--- src/rtl/ucaspian_step_sched.sv ---
// Time-step scheduler: sequences RUN/CLEAR commands across the units; next_step 1 cycle after accept, step period 2+SETTLE_CYC.
// Backpressure: cmd_rdy only in IDLE; the response is held until rsp_rdy, with IDLE following the handshake.
module ucaspian_step_sched #(
  parameter int NUM_UNITS  = 3,
  parameter int SETTLE_CYC = 2,
  parameter int TIMEOUT    = 65535
) (
  input  logic                 clk,
  input  logic                 reset,
  input  logic [1:0]           cmd_op,
  input  logic [15:0]          cmd_steps,
  input  logic                 cmd_vld,
  output logic                 cmd_rdy,
  output logic                 enable,
  output logic                 next_step,
  output logic                 clear_act,
  output logic                 clear_config,
  input  logic [NUM_UNITS-1:0] unit_step_done,
  input  logic [NUM_UNITS-1:0] unit_clear_done,
  output logic [31:0]          step_count,
  output logic                 rsp_vld,
  output logic [1:0]           rsp_op,
  output logic                 rsp_err,
  input  logic                 rsp_rdy
);

  typedef enum logic [2:0] {
    IDLE, STEP_START, STEP_SETTLE, STEP_WAIT, CLR_SETTLE, CLR_WAIT, RESPOND
  } state_t;

  localparam logic [1:0]  OP_RUN      = 2'd0;
  localparam logic [1:0]  OP_CLR_ACT  = 2'd1;
  localparam logic [1:0]  OP_CLR_CFG  = 2'd2;
  localparam logic [1:0]  OP_RSVD     = 2'd3;
  localparam logic [3:0]  SETTLE_LAST = 4'(SETTLE_CYC - 1);
  localparam logic [31:0] WD_LAST     = 32'(TIMEOUT - 1);

  state_t      state, state_d;
  logic [1:0]  op_q;
  logic [15:0] steps_left;
  logic [3:0]  settle_cnt;
  logic [31:0] wd_cnt;
  logic        wd_expired, step_ok, clr_ok, accept;

  assign accept     = (state == IDLE) && cmd_vld;
  assign wd_expired = (TIMEOUT != 0) && (wd_cnt == WD_LAST);
  assign step_ok    = (state == STEP_WAIT) && (&unit_step_done);
  assign clr_ok     = (state == CLR_WAIT) && (&unit_clear_done);

  always_comb begin
    state_d = state;
    case (state)
      IDLE: begin
        if (cmd_vld) begin
          case (cmd_op)
            OP_RUN:                 state_d = (cmd_steps == 16'd0) ? RESPOND : STEP_START;
            OP_CLR_ACT, OP_CLR_CFG: state_d = CLR_SETTLE;
            default:                state_d = RESPOND;
          endcase
        end
      end
      STEP_START:  state_d = STEP_SETTLE;
      STEP_SETTLE: if (settle_cnt == 4'd0) state_d = STEP_WAIT;
      // Done takes priority over a watchdog expiry in the same cycle.
      STEP_WAIT: begin
        if (&unit_step_done)  state_d = (steps_left == 16'd1) ? RESPOND : STEP_START;
        else if (wd_expired)  state_d = RESPOND;
      end
      CLR_SETTLE:  if (settle_cnt == 4'd0) state_d = CLR_WAIT;
      CLR_WAIT:    if ((&unit_clear_done) || wd_expired) state_d = RESPOND;
      RESPOND:     if (rsp_rdy) state_d = IDLE;
      default:     state_d = IDLE;
    endcase
  end

  always_ff @(posedge clk) begin
    if (reset) begin
      state      <= IDLE;
      op_q       <= 2'd0;
      steps_left <= 16'd0;
      settle_cnt <= 4'd0;
      wd_cnt     <= 32'd0;
      step_count <= 32'd0;
      rsp_err    <= 1'b0;
    end else begin
      state <= state_d;
      if (accept) begin
        op_q       <= cmd_op;
        steps_left <= cmd_steps;
        rsp_err    <= (cmd_op == OP_RSVD);
      end
      if ((state == STEP_SETTLE) || (state == CLR_SETTLE)) settle_cnt <= settle_cnt - 4'd1;
      else                                                 settle_cnt <= SETTLE_LAST;
      if ((state == STEP_WAIT) || (state == CLR_WAIT)) wd_cnt <= wd_cnt + 32'd1;
      else                                             wd_cnt <= 32'd0;
      if (step_ok) begin
        step_count <= step_count + 32'd1;
        steps_left <= steps_left - 16'd1;
      end
      if (clr_ok) step_count <= 32'd0;
      if (wd_expired && (((state == STEP_WAIT) && !(&unit_step_done)) ||
                         ((state == CLR_WAIT) && !(&unit_clear_done))))
        rsp_err <= 1'b1;
      if ((state == RESPOND) && rsp_rdy) rsp_err <= 1'b0;
    end
  end

  assign cmd_rdy      = (state == IDLE) && !reset;
  assign enable       = (state == STEP_START) || (state == STEP_SETTLE) || (state == STEP_WAIT);
  assign next_step    = (state == STEP_START);
  assign clear_act    = ((state == CLR_SETTLE) || (state == CLR_WAIT)) && (op_q == OP_CLR_ACT);
  assign clear_config = ((state == CLR_SETTLE) || (state == CLR_WAIT)) && (op_q == OP_CLR_CFG);
  assign rsp_vld      = (state == RESPOND);
  assign rsp_op       = op_q;

endmodule

--- config.mk ---
export PLATFORM = asap7
export DESIGN_NAME = ucaspian_step_sched
export DESIGN_NICKNAME = d
export VERILOG_FILES = /design/src/rtl/ucaspian_step_sched.sv
export SDC_FILE = /design/constraint.sdc
export NUM_CORES = 1
export LEC_CHECK = 0
export BUFFER_PORTS_ARGS = -buffer_cell BUFx2_ASAP7_75t_R
export CORE_ASPECT_RATIO = 1.4
export CORE_MARGIN = 1.2
export CORE_UTILIZATION = 37
export CORNER = BC
export CTS_CLUSTER_SIZE = 16
export DETAILED_ROUTE_END_ITERATION = 6
export GPL_ROUTABILITY_DRIVEN = 0
export HOLD_SLACK_MARGIN = 12.0
export SYNTH_ARGS = -nofsm -noshare
export SYNTH_HDL_FRONTEND = slang
export SYNTH_SLANG_ARGS = --single-unit
--- constraint.sdc ---
# times in ps, capacitances in fF
create_clock -name clk -period 210 [get_ports clk]
set_input_delay 10.5 -clock clk [delete_from_list [all_inputs] [get_ports clk]]
set_output_delay 10.5 -clock clk [all_outputs]
set_load 2 [all_outputs]
==> results of run 1 <==
-- sequential cells by signal, summed over array words and instances (netlist names) --
| register | count |
|---|---|
| rsp_op | 2 |
| state | 3 |
| settle_cnt | 4 |
| rsp_err | 1 |
| steps_left | 16 |
| wd_cnt | 32 |
| step_count | 32 |
-- cell usage after synthesis (all sizes together) --
cell type  count
AOI211         4
AND3          48
OA221          1
AO31           3
OA211         11
AND2          26
AO221          3
XOR2           3
OR5            9
AO21          17
AOI22          2
NAND2         25
OA22           2
OR2           26
AND4          18
NOR2          17
AOI21         18
OAI21         22
OA21          33
OR3           37
NOR3           5
BUF           28
AO32           5
NAND3          2
INV           62
DFFHQN        90
AND5           8
AOI221         2
XNOR2         12
OR4           27
OA31           3
AO22           1
-- logic make-up (layout without fill, tap and decap cells) --
| logic type | Yosys count | in the layout | synth area share |
|---|---|---|---|
| AND/OR/NAND/NOR | 248 | 248 | 0.3241 |
| AO/OA/AOI/OAI | 127 | 127 | 0.2108 |
| flip-flops | 90 | 90 | 0.3630 |
| buffers and inverters | 90 | 273 | 0.06878 |
| XOR/XNOR | 15 | 15 | 0.03328 |
-- worst reg2reg max path: cells and delay by family (launching register included) --
family	cells	stage delay (ps)
and+or+nand+nor	4	102
AOI/OAI and AO/OA	1	20
buffers and inverters	2	30
DFF	1	45
-- worst paths after layout --
path	startpoint	end	slack, ps
worst min register to register	wd_cnt[19]	wd_cnt[19]	44
worst max-delay path	wd_cnt[11]	rsp_err	6
worst max register to register	wd_cnt[11]	rsp_err	6
worst min-delay path	reset	settle_cnt[0]	17
-- report_power, final --
part	internal [mW]	switching [mW]	leakage [nW]	total, mW
Combinational	0.330	0.308	44.3	0.638
Clock	0.257	0.256	2.04	0.514
Sequential	0.726	0.0505	14.8	0.776
Total	1.31	0.615	61.2	1.93
-- cell type report --
cell class / count / area [um^2] / area share
clock buffers: 12 / 1.910 / 0.02091
clock inverters: 4 / 0.4374 / 0.004789
inverters: 62 / 2.741 / 0.03001
multi-input cells: 390 / 41.10 / 0.4500
flip-flops and latches: 90 / 26.26 / 0.2875
well taps: 120 / 3.499 / 0.03831
repair buffers: 195 / 15.38 / 0.1684
-- repair_timing --
item,CTS,global route
hold buffers,67,0
setup endpoints to repair,1,5
setup buffers,0,1
hold endpoints to repair,32,0
resized for setup,1,5
-- placed cells by master, fill, tap and decap left out, types with 12 or more instances in the layout --
cell	count
NAND2x1	25
INVx1	60
AO21x1	17
XNOR2x2	12
OR4x1	26
OR2x2	26
AND2x2	26
AOI21x1	18
NOR2x1	17
BUFx3	55
AND4x1	17
DFFHQNx1	89
OA21x2	33
AND3x1	48
OAI21x1	22
OR3x1	32
BUFx2	135
-- routing by layer --
layer	GRT usage	vias to the layer above	wire length (um)
M2	0.1443	3106	573
M4	0.01931	46	94
M7	0	-	0
M1	-	2387	-
M6	0	0	0
M3	0.1604	242	835
M5	0.02235	0	51
-- metrics by stage --
| stage | std cells | hold WS, ps | utilization |
|---|---|---|---|
| 4_1_cts | 872 | 15.04 | 0.4800 |
| 2_1_floorplan | 570 | 13.41 | - |
| 6_report | 873 | 17.17 | 0.4811 |
| 3_3_place_gp | 789 | 28.43 | 0.4418 |
| 3_5_place_dp | 789 | 29.13 | 0.4418 |
| 5_1_grt | 873 | 15.82 | 0.4811 |
==> metrics.cfg, run 1 <==
[setup_path]
cp-start-kind=register
rr_worst_depth=7
critPathBufInv=2
cp_cell_sequence=OR4x1, OR2x2, BUFx3, OR4x1, NOR2x1, OA211x2, BUFx2
critPathKind=register to register
cp_top_family=simple AND/OR/NAND/NOR gates
cp_slowest_stage_delay_ps=45
path_depth=7
cp_slowest_cell=DFFHQNx1
cp_common_cell=OR4x1
required_ps=252
crit_fanout=5
endpoint_kind=register
arrival_ps=246

[place]
dpl.hpwl_um=1189
dpl_worst_slack_ps=3.151
postPlaceCellArea_um2=83.86
io_buffer_count=68

[global_route]
grtUsageTotal=0.07188
grt_pass1_vias=5587
grt_max_degree=19
grt_overflow=0
grt_pass1_wl_um=2565

[die]
num_rows=60
io-pin-count=69
die_y_um=18.94
start_util=0.3808
die_area_um2=269.2
die_w_um=14.21
core_area_um2=189.8

[synthesis]
ys_seq_area_frac=0.3630
ys_seq_elements=90
yosysTopAreaCell=DFFHQNx1
synth_top_area_frac=0.3630
netlist_area_um2=72.29
synthesis.nets=598
synthDistinctLibCells=35
syn_avg_cell_area_um2=0.1268
postSynthCellCount=570
synth.area.top_cells=DFFHQNx1, AND3x1, OA21x2
ys_warn_count=1

[sta]
rsz0062_at_grt=false
setup-violations-final=0
relSlewSlack=0.8225
worst_slew_pin_slew_ps=56.81
fmax_ghz=4.898
drv_slew=0
skew_ps=4.676
timing.final.ws_setup_ps=5.815
finalSetupTns_ps=0
period_share=0.9723
hold_violations=0
period_needed_ps=204.2

[final_layout]
diodes=0
area_growth_pct=26.34
nNetsFinal=776
final_area_um2=91.33
drive_above_1_share=0.4529
fillers=955

[clocking]
cts_max_level=3
path_clk_slew_ps=22
cts_tree=done
cts_buffer_depth=2
insertion_delay_ps=52
numCtsBuffers=9
ctsRootBufferMaster=BUFx4
cts.sinks=90

[route]
drtIter0Drc=85
post_drt_wl_per_cell_um=1.781
first_pass_iters=4
drtAntennaViolNets=0
routed_wl_um=1555
drc=0
avgViaCountPerCell=6.622
num_vias=5781

[pwr]
leakage_nw=61.19
peakVddDrop_mv=6.084
p_per_area_nw_per_um2=21120
p_total_mw=1.928

[worst_hold_path]
holdPathStages=5
hp-class=input pin to register

[run]
cap_violations=0

[outcome]
outcome=finished, final reports clean

No activity file was read; power rests on OpenSTA's default activity.
==> run 2, diff against run 1 <==
--- a/config.mk
+++ b/config.mk
@@ -14,6 +14,7 @@
 export DETAILED_ROUTE_END_ITERATION = 6
 export GPL_ROUTABILITY_DRIVEN = 0
 export HOLD_SLACK_MARGIN = 12.0
+export RECOVER_POWER = 25
 export SYNTH_ARGS = -nofsm -noshare
 export SYNTH_HDL_FRONTEND = slang
 export SYNTH_SLANG_ARGS = --single-unit
==> run 2 against run 1 <==
Setup slack stayed put. Count of clock-buffer cells in the layout stayed put. First-iteration DRC count stayed put. Critical path type unchanged.
==> metrics.cfg, run 2 (synthesis gave the netlist of run 1 again) <==
[outcome]
outcome=finished, final reports clean

[setup_path]
cp_slowest_stage_delay_ps=45
endpoint_kind=register
critPathBufInv=2
crit_fanout=5
arrival_ps=246
required_ps=252
cp-start-kind=register
cp_common_cell=OR4x1
cp_slowest_cell=DFFHQNx1
cp_cell_sequence=OR4x1, OR2x2, BUFx3, OR4x1, NOR2x1, OA211x2, BUFx2
critPathKind=register to register
cp_top_family=simple AND/OR/NAND/NOR gates

[sta]
drv_slew=0
period_needed_ps=204.2
hold_violations=0
relSlewSlack=0.8225
rsz0062_at_grt=false
fmax_ghz=4.898
skew_ps=4.676
period_share=0.9723
worst_slew_pin_slew_ps=56.81
setup-violations-final=0
timing.final.ws_setup_ps=5.815

[final_layout]
layout_commonest_cell=BUFx2
utilization=0.4806
area_growth_pct=26.22
nNetsFinal=776
final_cell_mix=BUFx2, DFFHQNx1, INVx1
diodes=0
drive_above_1_share=0.4529
fillers=958
reg_top3=step_count x32, wd_cnt x32, steps_left x16

[clocking]
cts.sinks=90
cts_max_level=3
cts_buffer_depth=2
ctsRootBufferMaster=BUFx4
insertion_delay_ps=52
numCtsBuffers=9
path_clk_slew_ps=22
cts_tree=done

[worst_hold_path]
hp-class=input pin to register

[global_route]
grtUsageTotal=0.07188
grt_overflow=0
grt_max_degree=19
globalRoutem4Util=0.01931
grt_pass1_vias=5587
grt_use_m3=0.1604
grt_pass1_wl_um=2565
top_usage_layer=M3
grtUsagem2=0.1443

[pwr]
peakVddDrop_mv=6.101
leakage_nw=60.90
p_per_area_nw_per_um2=21120

[route]
post_drt_wl_per_cell_um=1.781
drtAntennaViolNets=0
num_vias=5781
wl_m4_um=94
avgViaCountPerCell=6.622
wl_m3_um=835
drtIter0Drc=85
drc=0
routed_wl_um=1555
first_pass_iters=4
wirelength_m2_um=573

[place]
io_buffer_count=68
dpl_worst_slack_ps=3.151
dpl.hpwl_um=1189

[die]
die_y_um=18.94
io-pin-count=69
core_area_um2=189.8
die_w_um=14.21
start_util=0.3808
die_area_um2=269.2
num_rows=60

[run]
cap_violations=0

[run 2: report_power, final]
| group | switching, mW | total [mW] | internal, mW |
|---|---|---|---|
| Combinational | 0.308 | 0.637 | 0.329 |
| Clock | 0.256 | 0.514 | 0.257 |
| Sequential | 0.0504 | 0.776 | 0.726 |
| Total | 0.615 | 1.93 | 1.31 |
[run 2: worst reg2reg max path: stages (launching register included)]
cell      delay [ps]
DFFHQNx1          45
OR4x1             35
OR2x2             21
BUFx3             17
OR4x1             33
NOR2x1            12
OA211x2           20
BUFx2             13
[run 2: metal layers]
metal / share of wire / vias to the layer above
M7: 0 / -
M6: 0 / 0
M5: 0.033 / 0
M4: 0.060 / 46
M3: 0.54 / 244
M2: 0.37 / 3104
M1: - / 2387
[run 2: layout make-up]
type	count	area, um^2	share of cell area
Multi-Input combinational cell	390	41.10	0.4505
Sequential cell	90	26.26	0.2878
Timing Repair Buffer	195	15.29	0.1676
Tap cell	120	3.499	0.03835
Inverter	62	2.741	0.03004
Clock buffer	12	1.910	0.02093
Clock inverter	4	0.4374	0.004794
[run 2: stage by stage]
stage	instances	instance area (um^2)	hold slack [ps]	TNS [ps]	power (mW)
6_report	873	91.24	17.17	0	1.927
5_1_grt	873	91.24	15.82	0	1.978
4_1_cts	872	91.11	15.04	0	1.917
3_5_place_dp	789	83.86	29.13	0	1.379
3_3_place_gp	789	83.86	28.43	0	1.377
2_1_floorplan	570	72.46	13.41	-44.13	1.249
[run 2: path summary, 6_finish.rpt]
check / slack (ps) / to / cells after the start / startpoint
max: 6 / rsp_err / 7 / wd_cnt[11]
min: 17 / settle_cnt[0] / 5 / reset
max reg2reg: 6 / rsp_err / 7 / wd_cnt[11]
min reg2reg: 44 / wd_cnt[19] / 1 / wd_cnt[19]
[run 2: repair_timing]
action / CTS / global route
setup buffers: 0 / 1
endpoints found under the setup margin: 1 / 5
hold buffers: 67 / 0
hold endpoints to repair: 32 / 0
gates resized for setup: 1 / 5
